## config.mk

```make
export PLATFORM = asap7
export DESIGN_NAME = return_address_stack
export DESIGN_NICKNAME = d
export VERILOG_FILES = /design/src/rtl/return_address_stack.sv
export SDC_FILE = /design/constraint.sdc
export NUM_CORES = 1
export LEC_CHECK = 0
export BUFFER_PORTS_ARGS = -buffer_cell BUFx4_ASAP7_75t_R
export CORE_UTILIZATION = 56
export CORNER = WC
export CTS_BUF_LIST = BUFx4_ASAP7_75t_R BUFx8_ASAP7_75t_R
export DETAILED_ROUTE_END_ITERATION = 8
export GPL_TIMING_DRIVEN = 1
export PLACE_DENSITY = 0.79
export SLEW_MARGIN = 25
export SYNTH_ARGS = -nofsm -noshare
export SYNTH_HDL_FRONTEND = slang
export SYNTH_SLANG_ARGS = --single-unit
export TNS_END_PERCENT = 50
```

## constraint.sdc

```tcl
# times in ps, capacitances in fF
create_clock -name clock -period 405 [get_ports clock]
set_input_delay 81 -clock clock [delete_from_list [all_inputs] [get_ports clock]]
set_output_delay 81 -clock clock [all_outputs]
set_load 2 [all_outputs]
```

## src/rtl/return_address_stack.sv

```systemverilog
// Circular LIFO of link addresses that predicts JR $ra targets for fetch.
// Keeps a one-deep record of the last popped prediction and flags mispredicts when it resolves.
module return_address_stack #(
  parameter int ADDR_WIDTH = 11,
  parameter int DEPTH      = 8,
  parameter int PTR_WIDTH  = $clog2(DEPTH)
) (
  input  logic                  clock,
  input  logic                  reset,
  input  logic                  stall,
  input  logic                  flush,
  input  logic                  push,
  input  logic [ADDR_WIDTH-1:0] push_addr,
  input  logic                  pop,
  input  logic [ADDR_WIDTH-1:0] actual_target,
  input  logic                  resolve,
  output logic [ADDR_WIDTH-1:0] top_addr,
  output logic                  top_valid,
  output logic [PTR_WIDTH:0]    depth_count,
  output logic                  overflow,
  output logic                  mispredict
);

  localparam logic [PTR_WIDTH:0]   FULL_COUNT = (PTR_WIDTH+1)'(DEPTH);
  localparam logic [PTR_WIDTH:0]   COUNT_ONE  = (PTR_WIDTH+1)'(1);
  localparam logic [PTR_WIDTH-1:0] PTR_ONE    = PTR_WIDTH'(1);

  logic [ADDR_WIDTH-1:0] entries [DEPTH];
  logic [PTR_WIDTH-1:0]  ptr;
  logic [PTR_WIDTH-1:0]  ptr_up;
  logic [PTR_WIDTH-1:0]  ptr_down;
  logic [ADDR_WIDTH-1:0] rec_addr;
  logic                  rec_valid;
  logic                  rec_pending;

  logic active;
  logic do_flush;
  logic do_swap;
  logic do_push;
  logic do_pop;
  logic take_pop;
  logic take_resolve;
  logic is_full;
  logic rec_wrong;

  assign top_valid = (depth_count != '0);
  assign top_addr  = top_valid ? entries[ptr] : '0;
  assign ptr_up    = ptr + PTR_ONE;
  assign ptr_down  = ptr - PTR_ONE;
  assign is_full   = (depth_count == FULL_COUNT);

  // A push together with a pop on an empty stack degrades to a plain push.
  always_comb begin
    active       = !stall;
    do_flush     = active && flush;
    do_swap      = active && !flush && push && pop && top_valid;
    do_push      = active && !flush && push && !(pop && top_valid);
    do_pop       = active && !flush && pop && !push && top_valid;
    take_pop     = active && !flush && pop;
    take_resolve = active && !flush && resolve;
    rec_wrong    = !rec_valid || (actual_target != rec_addr);
  end

  always_ff @(posedge clock or negedge reset) begin
    if (!reset) begin
      ptr         <= '0;
      depth_count <= '0;
      overflow    <= 1'b0;
      mispredict  <= 1'b0;
      rec_addr    <= '0;
      rec_valid   <= 1'b0;
      rec_pending <= 1'b0;
      for (int i = 0; i < DEPTH; i++) begin
        entries[i] <= '0;
      end
    end else begin
      overflow   <= do_push && is_full;
      mispredict <= take_resolve && rec_pending && rec_wrong;

      if (do_flush) begin
        ptr         <= '0;
        depth_count <= '0;
      end else if (do_swap) begin
        entries[ptr] <= push_addr;
      end else if (do_push) begin
        ptr             <= ptr_up;
        entries[ptr_up] <= push_addr;
        if (!is_full) begin
          depth_count <= depth_count + COUNT_ONE;
        end
      end else if (do_pop) begin
        ptr         <= ptr_down;
        depth_count <= depth_count - COUNT_ONE;
      end

      // A resolve in the same cycle as a pop already compared the old record above.
      if (do_flush) begin
        rec_pending <= 1'b0;
        rec_valid   <= 1'b0;
      end else if (take_pop) begin
        rec_pending <= 1'b1;
        rec_valid   <= top_valid;
        rec_addr    <= top_addr;
      end else if (take_resolve) begin
        rec_pending <= 1'b0;
        rec_valid   <= 1'b0;
      end
    end
  end

endmodule

```

### Yosys cells after proc, flatten, opt, wreduce, memory -nomap -nowiden

Index checks and enable logic that the tools add are counted.

| word-level totals | value |
|---|---|
| output and inout bits | 18 |
| bits in registers | 110 |
| bits of input ports | 29 |
| logic and storage cells | 86 |

| operators by class | value |
|---|---|
| bitwise operators | 3 |
| magnitude comparators | 4 |
| $add $sub $neg | 4 |
| eq/ne operators | 4 |
| mux-type cells | 26 |
| reduce and logical (&&, ||, !) cells | 30 |

Operator list:

| kind | number |
|---|---|
| 88-bit bitwise mux | 2 |
| 88-bit two-way mux | 2 |
| 11-bit demux with 3-bit select | 2 |
| 11-bit two-way mux | 5 |
| 11-bit binary-select mux with 3-bit select | 1 |
| 4-bit two-way mux | 5 |
| 1-bit logical AND | 16 |
| 3-bit two-way mux | 4 |
| 11-bit != test | 1 |
| 4-bit greater-or-equal comparator, second input constant | 2 |
| 4-bit by 1-bit < comparator with 1-bit output, second input constant | 2 |
| 3-bit NOT with 4-bit output | 2 |
| 2-bit AND reduction | 3 |
| 3-bit nonzero test | 2 |
| 1-bit zero test | 5 |
| 1-bit two-way mux | 5 |
| 4-bit by 1-bit adder with 4-bit output, second input constant | 1 |
| 4-bit equality test, second input constant | 1 |
| 4-bit nonzero test | 1 |
| 4-bit by 1-bit subtractor with 4-bit output, second input constant | 1 |
| 3-bit by 1-bit adder with 3-bit output, second input constant | 1 |
| 3-bit != test, second input constant | 1 |
| 3-bit AND reduction | 1 |
| 3-bit by 1-bit subtractor with 3-bit output, second input constant | 1 |
| 4 further kinds | 4 |

### Logic depth before layout (Yosys ltp)

Gate-level depths: netlist of the first run.

| logic depth | value |
|---|---|
| word-level depth | 9 |
| mapped depth | 8 |
| mapped depth without buffers | 5 |

### Least setup slack after synthesis of the first run

OpenSTA, ideal clock, no wires.

| timing path | value |
|---|---|
| path kind | reg-to-output |
| start point | register ptr[1] |
| end point | output top_addr[2] |
| arrival time | 369.7 ps |
| path buffers | 3 |
| slack | -45.7 ps |
| cell stages (with the launch flop) | 8 |
| data required time | 324.0 ps |
| path through | DFFASRHQNx1 -> BUFx6f -> BUFx4f -> BUFx3 -> NAND2x1 -> OA211x2 -> OR4x1 -> AND3x1 |

| between the ends | value |
|---|---|
| word-level cells in the longest chain between the ends | 5 |

Ends and longest elaborated chain:

| what | line | source |
|---|---|---|
| from (decl) | 29 | `logic [PTR_WIDTH-1:0] ptr;` |
| from (signal assigned) | 86 | `ptr <= ptr_up;` |
| from (signal assigned) | 92 | `ptr <= ptr_down;` |
| 3-bit NOT with 4-bit output (implied by the code) | 47 | `assign top_addr = top_valid ? entries[ptr] : '0;` |
| 11-bit binary-select mux with 3-bit select | 47 |  |
| 11-bit two-way mux (implied by the code) (2 in a row) | 47 |  |
| 11-bit two-way mux | 47 |  |
| to (decl) | 17 | `output logic [ADDR_WIDTH-1:0] top_addr,` |

Every way passes these cells. The select of a mux whose other input is x is not followed.

### Worst setup path in the final report of the first run

| timing path | value |
|---|---|
| start point | register ptr[1] |
| end point | output top_addr[7] |

The elaborated chain is that of the path after synthesis.

==> results of run 1 <==
## cells by family (layout without fill, tap and decap cells)
family                    after synthesis  count (layout)  share of synthesized area
and+or+nand+nor                       207             208                     0.2050
xor gates and xnor gates                9               9                    0.01562
DFF                                   110             110                     0.4512
AOI/OAI and AO/OA                     192             192                     0.2293
buffers and inverters                 134             263                    0.09845
other                                   1             110                  0.0004733
## where the power goes
group | internal, mW | switching, mW | leakage, nW
clock network | 0.0438 | 0.0967 | 31.0
logic | 0.624 | 0.450 | 1010
registers | 0.408 | 0.0887 | 276
## per-layer routing
metal	wire length (um)	GRT usage
M7	0	0
M6	0	0
M5	47	0.03045
M4	323	0.02538
M3	1158	0.2474
M2	718	0.2874
## cells in the mapped netlist (all sizes together)
cell type	instances
AOI21	1
NOR2	23
OA21	73
AND3	24
DFFASRHQN	110
NAND2	88
BUF	56
OR5	3
AO211	2
AO222	1
OAI21	11
OAI22	7
NOR3	2
XNOR2	9
OA211	31
AND4	14
AO32	7
NAND3	2
AO21	44
OA33	7
OR4	11
OA22	1
OR3	25
AO221	7
OR2	4
AND2	11
TIEHI	1
INV	78
## state kept, by name, indices dropped and copies added, names as in the netlist
name         flops
ptr              3
rec_valid        1
rec_pending      1
rec_addr        11
depth_count      4
entries         88
mispredict       1
overflow         1
## final timing paths
path                                    from            to  slack, ps
worst max-delay path                  ptr[1]   top_addr[7]       -180
worst min-delay path                 resolve    mispredict         10
worst max register to register        ptr[1]   entries[43]        -85
worst min register to register  rec_addr[10]  rec_addr[10]         88
max in group asynchronous              reset  rec_addr[10]        245
min in group asynchronous              reset   entries[27]         18
## what timing repair did
item / in CTS / in global routing
setup buffers: 19 / 11
pin swaps: 56 / 33
hold endpoints to repair: 19 / 0
gates resized for setup: 112 / 62
setup endpoints to repair: 111 / 115
gates cloned: 8 / 2
hold buffers: 1 / 0
## area by class of cell
type                    count  share of cell area
well taps                  94             0.02308
clock buffers               9            0.007733
tie cells                 110             0.04051
multi-input cells         409              0.3714
inverters                  78             0.03130
repair buffers            169              0.1642
clock inverters             7             0.01068
flip-flops and latches    110              0.3511
## through the flow
step | TNS, ps | hold WS, ps
after global placement | -2536 | 88.64
after detailed placement | -2822 | 89.11
after global routing | -8401 | 3.094
final | -7668 | 9.668
after floorplan | -1770 | 52.75
after CTS | -7359 | 6.750
==> reports/qor.csv, run 1 <==
stage;metric;value;unit
outcome;outcome;finished with violations;
outcome;failing checks;setup timing;
drt;drt first-iter violations;278;
drt;DR DRC count;0;
floorplan;core footprint;162.4;sq um
sta;final setup vio count;112;
layout;register area;41.70;sq um
drt;drt pass-1 iters;4;
global_route;global route total overflow;0;
synthesis;Cells after Synth;653;
layout;fin cells;986;
place;Placed Instances;932;
layout;cell area after layout;118.8;sq um
sta;RSZ-0062 raised after global routing;true;
worst_setup_path;CP arrival;504;ps
run;Maximum Capacitance Violations;0;
cts;CTS max path bufs;2;
floorplan;Starting Density;0.5690;
layout;commonest non-fill, non-tap cells in the layout;110 x DFFASRHQNx1, 110 x TIEHIx1, 73 x OA21x2;
floorplan;Die ar.;220.4;sq um
cts;Clock H-tree levels;3;
drt;vias after detailed routing;7295;
global_route;number of global-route vias before repair;6657;
cts;clk sinks;110;
layout;share of post-route cells with drive strength above 1;0.4271;
floorplan;FP Rows;47;
place;Buffers on Ports;46;
layout;area of the multi-input gates;44.12;sq um
synthesis;synthesized flop and latch total;110;
place;Placer Congestion;0.5869;
power_and_ir_drop;LEAKAGE;1316;nW
floorplan;# IOs;47;
worst_setup_path;WP buf/inv;3;
layout;Filler cells;734;
synthesis;Yosys top cell area share;0.4512;
power_and_ir_drop;VDD IR max;5163;uV
cts;CTS tree;done;
worst_setup_path;Slowest-stage cell, CP;DFFASRHQNx1;
worst_setup_path;most frequent CP cell;BUFx6f;
floorplan;die width;14.85;um
synthesis;syn_area_per_cell;0.1415;sq um
drt;Final ANT Viol Nets;0;
sta;Final Hold Fails;0;
worst_setup_path;delay-heaviest family, CP;flip-flops;
global_route;largest net degree at the start of global routing;44;
worst_setup_path;critical path class;flop to primary output;
place;dpl cell area;107.9;sq um
cts;number of CTS-inserted buffers;9;
drt;Post-Route WL;2247;um
cts;Reg clk slew, reported paths;52;ps
global_route;Tot GR Track Use;0.1210;
worst_setup_path;maximum fanout along the worst path;5;
drt;Vias/cell;7.399;
place;HPWL Detailed;1540;um
sta;fin crit period;584.5;ps
sta;Fin Clk Skew;9.969;ps
worst_setup_path;CP peak stage delay;120;ps
worst_setup_path;Worst path depth;6;
layout;n_diodes;0;
sta;final worst setup slack;-179.5;ps
layout;Area Growth Syn to Fin;28.54;%
synthesis;mapped cell area;92.41;sq um
synthesis;YS warnings;1;
sta;fin. max-slew vios;0;
synthesis;post-synth top area cell;DFFASRHQNx1;
cts;root buf cell;BUFx4;
place;Setup WS pre-CTS;-64.47;ps
layout;Post-Route Utilization;0.7314;
sta;fmax;1.711;GHz
hold_path;Hold Path Stages;2;
sta;Tcrit/Tclk final;1.443;
worst_setup_path;crit-path cells;BUFx6f, BUFx6f, OA211x2, OR4x1, OA211x2, BUFx6f;
sta;Slew headroom;0.5023;
floorplan;die height;14.85;um
power_and_ir_drop;Power Density;14420;nW/um^2
hold_path;Worst Hold Class;input pin to flop;
power_and_ir_drop;total power;1.712;mW
synthesis;library cells used by synthesis;37;
global_route;first-pass GRT wire length;3440;um
worst_setup_path;CP endpoint kind;primary output;
worst_setup_path;startpoint types;flop;
worst_setup_path;FF-to-FF path depth;11;
synthesis;leading post-synthesis cells by cell area;DFFASRHQNx1 45%, NAND2x1 8.3%, OA21x2 8.1%, OA211x2 3.9%, INVx1 3.6%;
cts;Clock Latency Late Sink;104;ps
synthesis;sequential share of the synthesized area;0.4512;
sta;worst slew pin tran;159.3;ps
layout;Final nets;916;
drt;drt wl/cell;2.279;um
worst_setup_path;CP required;324;ps
Note: power is estimated with default switching activity, not from simulation.
==> run 2, diff against run 1 <==
BUFFER_PORTS_ARGS = not set   (was -buffer_cell BUFx4_ASAP7_75t_R)
CORE_UTILIZATION = 58   (was 56)
DONT_BUFFER_PORTS = 1   (was not set)
==> run 2 against run 1 <==
  * The run still ends with setup timing unresolved
  * Count of clock-buffer cells in the layout increased by 2
  * Wire length shrank 3.2%
  * Die area shrank 3.0%
  * Worst setup slack better by 35 ps
  * Non-clock buffer count decreased by 56
  * Maximum frequency increased by 6.3%
  * Largest cell class unchanged
==> reports/qor.csv, run 2 (synthesized netlist as in run 1, its figures left out) <==
stage;metric;value;unit;change
drt;vias after detailed routing;6976;;was 7295
power_and_ir_drop;Power Internal;0.9169;mW;was 1.076 mW
worst_setup_path;Slowest-stage cell, CP;DFFASRHQNx1;;unchanged
layout;top flop regs;entries x88, rec_addr x11, depth_count x4;;unchanged
worst_setup_path;CP endpoint kind;primary output;;unchanged
drt;M4 WL;378;um;was 323 um
sta;Tcrit/Tclk final;1.358;;was 1.443
cts;root buf cell;BUFx4;;unchanged
sta;Fin Clk Skew;8.584;ps;was 9.969 ps
power_and_ir_drop;Sw Share;0.3811;;was 0.3710
cts;CTS tree;done;;unchanged
layout;Area Growth Syn to Fin;16.96;%;was 28.54%
floorplan;FP Rows;46;;was 47
floorplan;Starting Density;0.5913;;was 0.5690
sta;final worst setup slack;-144.9;ps;was -179.5 ps
layout;n_diodes;0;;unchanged
place;HPWL Detailed;1455;um;was 1540 um
power_and_ir_drop;P_sw;0.5653;mW;was 0.6353 mW
sta;Final Hold Fails;0;;unchanged
worst_setup_path;maximum fanout along the worst path;5;;unchanged
layout;fin cells;926;;was 986
global_route;Tot GR Track Use;0.1213;;was 0.1210
floorplan;Die ar.;213.8;sq um;was 220.4 sq um
place;dpl cell area;101.8;sq um;was 107.9 sq um
run;Maximum Capacitance Violations;0;;unchanged
layout;commonest non-fill, non-tap cells in the layout;110 x DFFASRHQNx1, 110 x TIEHIx1, 83 x NAND2x1;;was 110 x DFFASRHQNx1, 110 x TIEHIx1, 73 x OA21x2
layout;cell area after layout;108.1;sq um;was 118.8 sq um
sta;Slew headroom;0.2463;;was 0.5023
power_and_ir_drop;Power Density;13720;nW/um^2;was 14420 nW/um^2
worst_setup_path;delay-heaviest family, CP;compound AO/OA/AOI/OAI gates;;was flip-flops
floorplan;die height;14.62;um;was 14.85 um
layout;Reg with most FFs;entries;;unchanged
power_and_ir_drop;total power;1.483;mW;was 1.712 mW
worst_setup_path;startpoint types;flop;;unchanged
worst_setup_path;WP buf/inv;2;;was 3
sta;Hold WS;5.369;ps;was 9.668 ps
place;Setup WS pre-CTS;-30.24;ps;was -64.47 ps
cts;Clock Latency Late Sink;99;ps;was 104 ps
worst_setup_path;CP required;324;ps;about the same
cts;Clock H-tree levels;3;;unchanged
drt;M2 wire length;680;um;was 718 um
layout;Filler cells;749;;was 734
hold_path;Worst Hold Class;input pin to async pin;;was input pin to flop
sta;Setup TNS;-4883;ps;was -7668 ps
sta;fmax;1.818;GHz;was 1.711 GHz
sta;fin crit period;549.9;ps;was 584.5 ps
global_route;first-pass GRT wire length;3264;um;was 3440 um
cts;CTS max path bufs;2;;unchanged
global_route;number of global-route vias before repair;6153;;was 6657
floorplan;# IOs;47;;unchanged
global_route;global route total overflow;0;;unchanged
power_and_ir_drop;VDD IR max;4284;uV;was 5163 uV
outcome;outcome;finished with violations;;unchanged
drt;Post-Route WL;2174;um;was 2247 um
sta;RSZ-0062 raised after global routing;true;;unchanged
drt;Final ANT Viol Nets;0;;unchanged
layout;max reg flops;88;;unchanged
worst_setup_path;CP arrival;469;ps;was 504 ps
drt;drt wl/cell;2.348;um;was 2.279 um
sta;fin. max-slew vios;0;;unchanged
sta;final setup vio count;108;;was 112
power_and_ir_drop;LEAKAGE;1088;nW;was 1316 nW
worst_setup_path;most frequent CP cell;OA211x2;;was BUFx6f
layout;Post-Route Utilization;0.6916;;was 0.7314
drt;M3 WL post-DR;1072;um;was 1158 um
place;Placed Instances;866;;was 932
cts;Reg clk slew, reported paths;47;ps;was 52 ps
cts;number of CTS-inserted buffers;9;;unchanged
layout;Final nets;859;;was 916
power_and_ir_drop;sequential share of power;0.328;;was 0.290
place;Placer Congestion;0.5956;;was 0.5869
worst_setup_path;critical path class;flop to primary output;;unchanged
drt;Vias/cell;7.533;;was 7.399
floorplan;die width;14.62;um;was 14.85 um
power_and_ir_drop;combinational share of power;0.588;;was 0.628
worst_setup_path;CP peak stage delay;103;ps;was 120 ps
power_and_ir_drop;clock group share of total power;0.083;;was 0.082
drt;DR DRC count;0;;unchanged
global_route;largest net degree at the start of global routing;111;;was 44
place;Buffers on Ports;0;;was 46
worst_setup_path;crit-path cells;BUFx3, BUFx6f, NAND2x1, OA211x2, OR4x1, OA211x2;;was BUFx6f, BUFx6f, OA211x2, OR4x1, OA211x2, BUFx6f
outcome;failing checks;setup timing;;unchanged
cts;clk sinks;110;;unchanged
drt;drt first-iter violations;256;;was 278
layout;share of post-route cells with drive strength above 1;0.3525;;was 0.4271
drt;drt pass-1 iters;5;;was 4
floorplan;core footprint;156.3;sq um;was 162.4 sq um
sta;worst slew pin tran;241.2;ps;was 159.3 ps
## run 2: changes by cell type in the layout (fill, tap and decap cells not counted), moves of 3 or more
cell     change
INVx6        -3
BUFx4       -30
BUFx3        -9
BUFx6f      -24
INVx4        -3
BUFx12f      -7
NAND2x1     +20
NAND2x2     -20
INVx1        +4
BUFx2       +15
## run 2: layer usage
layer	vias up	GRT usage	part of all wire
M6	0	0	0
M7	-	0	0
M5	0	0.02502	0.019
M4	42	0.03741	0.17
M2	3779	0.2897	0.31
M1	2467	-	-
M3	688	0.2423	0.49
## run 2: final timing paths
path	startpoint	endpoint	slack (ps)	depth (start not counted)
setup / recovery	ptr[1]	top_addr[7]	-145	6
max in group asynchronous	reset	entries[16]	320	1
hold reg to reg	rec_addr[2]	rec_addr[2]	95	1
setup reg to reg	ptr[1]	entries[77]	-69	10
hold / removal	reset	depth_count[1]	5	1
min in group clock	pop	rec_addr[3]	8	2
## run 2: cell type report
| cell class | count | area, sq um | share of cell area |
|---|---|---|---|
| inverters | 78 | 3.543 | 0.03278 |
| clock inverters | 4 | 0.2770 | 0.002563 |
| flip-flops and latches | 110 | 41.70 | 0.3858 |
| repair buffers | 113 | 11.46 | 0.1060 |
| multi-input cells | 408 | 42.41 | 0.3924 |
| well taps | 92 | 2.683 | 0.02482 |
| clock buffers | 11 | 1.196 | 0.01106 |
| tie cells | 110 | 4.811 | 0.04452 |
## run 2: worst register-to-register path, stage by stage (launching register included)
cell	delay, ps
DFFASRHQNx1	103
BUFx3	40
BUFx6f	31
BUFx6f	24
BUFx6f	22
AND3x1	45
OA211x2	47
OAI21x1	24
BUFx6f	48
NAND2x1	28
OA21x2	37
## run 2: repair_timing
item                                    CTS  global route
hold endpoints to repair                180             9
setup buffers                             8             4
cloned                                    2             5
hold buffers                             18             8
pin swaps                                30            24
endpoints found under the setup margin  106           113
## run 2: power groups by stage
stage / Clock (mW) / Sequential [mW] / Combinational [mW]
after floorplan: 0 / 0.482 / 0.698
after global placement: 0 / 0.492 / 0.777
after detailed placement: 0 / 0.493 / 0.786
after CTS: 0.123 / 0.486 / 0.840
after global routing: 0.132 / 0.493 / 0.902
final: 0.124 / 0.487 / 0.872
==> run 3, diff against run 2 <==
CORE_MARGIN = 2.5   (was not set)
MAX_ROUTING_LAYER = M5   (was not set)
==> run 3 against run 2 <==
  * The run still ends with setup timing unresolved
  * Hold slack improved by 1.8 ps
  * Total power up 3.9%
  * Clock power up 9%
  * Count of clock-buffer cells in the layout increased by 2
  * Critical path type unchanged
  * Worst setup slack worse by 0.94 ps
  * Critical path depth did not move
  * Wire length increased by 4.0%
  * Highest routed layer unchanged
  * Final area increased by 2.4%
  * Sequential power increased by 2%
==> reports/qor.csv, run 3 (synthesized netlist as in run 1, its figures left out) <==
stage;metric;value;unit;change
layout;Reg with most FFs;entries;;unchanged
drt;Post-Route WL;2262;um;was 2174 um
drt;M3 WL post-DR;1095;um;was 1072 um
worst_setup_path;CP required;324;ps;about the same
drt;M2 wire length;738;um;was 680 um
floorplan;# IOs;47;;unchanged
global_route;number of global-route vias before repair;6058;;was 6153
sta;Tcrit/Tclk final;1.360;;was 1.358
hold_path;Worst Hold Class;input pin to flop;;was input pin to async pin
cts;CTS tree;done;;unchanged
global_route;Tot GR Track Use;0.1106;;was 0.1213
worst_setup_path;FF-to-FF path depth;8;;was 10
sta;Slew headroom;0.4666;;was 0.2463
outcome;outcome;finished with violations;;unchanged
power_and_ir_drop;LEAKAGE;1140;nW;was 1088 nW
cts;Clock H-tree levels;3;;unchanged
floorplan;die height;17.62;um;was 14.62 um
power_and_ir_drop;Power Density;13930;nW/um^2;was 13720 nW/um^2
drt;DR DRC count;0;;unchanged
drt;Final ANT Viol Nets;0;;unchanged
global_route;global route total overflow;0;;unchanged
drt;Vias/cell;7.505;;was 7.533
worst_setup_path;critical path class;flop to primary output;;unchanged
layout;cell area after layout;110.7;sq um;was 108.1 sq um
cts;CTS max path bufs;2;;unchanged
cts;Clock Latency Late Sink;99;ps;about the same
sta;RSZ-0062 raised after global routing;true;;unchanged
floorplan;die width;17.62;um;was 14.62 um
place;HPWL Detailed;1522;um;was 1455 um
layout;register area;41.70;sq um;unchanged
floorplan;FP Rows;46;;unchanged
drt;M4 WL;369;um;was 378 um
global_route;first-pass GRT wire length;3339;um;was 3264 um
floorplan;Starting Density;0.5913;;unchanged
layout;area of the multi-input gates;43.58;sq um;was 42.41 sq um
floorplan;core footprint;156.3;sq um;unchanged
drt;vias after detailed routing;6942;;was 6976
layout;Post-Route Utilization;0.7082;;was 0.6916
sta;fmax;1.815;GHz;was 1.818 GHz
worst_setup_path;startpoint types;flop;;unchanged
power_and_ir_drop;VDD IR max;4650;uV;was 4284 uV
sta;Fin Clk Skew;7.218;ps;was 8.584 ps
sta;Hold WS;7.140;ps;was 5.369 ps
layout;share of post-route cells with drive strength above 1;0.3794;;was 0.3525
drt;drt first-iter violations;284;;was 256
layout;n_diodes;0;;unchanged
floorplan;Die ar.;310.5;sq um;was 213.8 sq um
sta;worst slew pin tran;170.7;ps;was 241.2 ps
sta;final worst setup slack;-145.9;ps;was -144.9 ps
layout;Area Growth Syn to Fin;19.77;%;was 16.96%
cts;clk sinks;110;;unchanged
sta;fin. max-slew vios;0;;unchanged
outcome;failing checks;setup timing;;unchanged
place;Placer Congestion;0.6733;;was 0.5956
run;Maximum Capacitance Violations;0;;unchanged
sta;fin crit period;550.9;ps;was 549.9 ps
layout;max reg flops;88;;unchanged
drt;drt wl/cell;2.445;um;was 2.348 um
worst_setup_path;CP endpoint kind;primary output;;unchanged
place;Buffers on Ports;0;;unchanged
cts;Reg clk slew, reported paths;43;ps;was 47 ps
sta;final setup vio count;108;;unchanged
sta;Final Hold Fails;0;;unchanged
worst_setup_path;CP arrival;470;ps;was 469 ps
global_route;largest net degree at the start of global routing;111;;unchanged
cts;root buf cell;BUFx4;;unchanged
hold_path;Hold Path Stages;3;;
layout;Final nets;858;;was 859
layout;commonest non-fill, non-tap cells in the layout;110 x DFFASRHQNx1, 110 x TIEHIx1, 73 x INVx1, 73 x OA21x2, 65 x NAND2x1;;was 110 x DFFASRHQNx1, 110 x TIEHIx1, 83 x NAND2x1
layout;Filler cells;694;;was 749
place;dpl cell area;102.0;sq um;was 101.8 sq um
cts;number of CTS-inserted buffers;9;;unchanged
drt;drt pass-1 iters;4;;was 5
worst_setup_path;maximum fanout along the worst path;11;;was 5
layout;top flop regs;entries x88, rec_addr x11, depth_count x4;;unchanged
[run 3: worst max-delay path, cell delays in order, from the launching register on]
cell and delay (ps):
DFFASRHQNx1 105, BUFx6f 46, BUFx2 39, NAND2x1 13
OA211x2 54, OR4x1 68, AND3x2 42
[run 3: stage by stage]
stage                     std cells  setup TNS, ps  setup WS [ps]  power [mW]
after detailed placement        866          -1394         -27.15       1.289
after global placement          866          -1071         -22.02       1.279
after CTS                       907          -3640         -140.8       1.478
after global routing            925          -5245         -159.3       1.586
after floorplan                 762          -1770         -30.65       1.180
final                           925          -4406         -145.9       1.541
[run 3: path summary, 6_finish.rpt]
| path | slack, ps | end | start |
|---|---|---|---|
| max reg2reg | -56 | entries[85] | ptr[1] |
| max in group asynchronous | 329 | ptr[1] | reset |
| min reg2reg | 89 | rec_addr[2] | rec_addr[2] |
| min in group asynchronous | 28 | depth_count[0] | reset |
| min | 7 | rec_valid | flush |
| max | -146 | top_addr[2] | ptr[1] |
[run 3: final cells by class]
type / instances / area share
Multi-Input combinational cell: 408 / 0.3938
Sequential cell: 110 / 0.3768
Timing Repair Buffer: 112 / 0.1137
Tie cell: 110 / 0.04347
Inverter: 78 / 0.03241
Tap cell: 92 / 0.02424
Clock buffer: 13 / 0.01396
Clock inverter: 2 / 0.001713
[run 3: layer usage]
metal  share of wire  GRT usage
M6                 0          -
M7                 0          -
M5             0.026    0.02143
M4              0.16    0.02389
M3              0.48     0.1667
M2              0.33     0.2008
[run 3: power breakdown]
part / leakage (nW) / internal (mW) / switching [mW] / total [mW]
clock: 29.6 / 0.0567 / 0.0781 / 0.135
sequential: 276 / 0.408 / 0.0886 / 0.497
combinational: 835 / 0.492 / 0.417 / 0.910
[run 3: repair_timing]
item	4_1_cts	5_1_grt
setup buffers	4	8
pin swaps	12	18
endpoints found under the hold margin	185	11
setup endpoints to repair	87	114
gates cloned	2	4
hold buffers	20	5
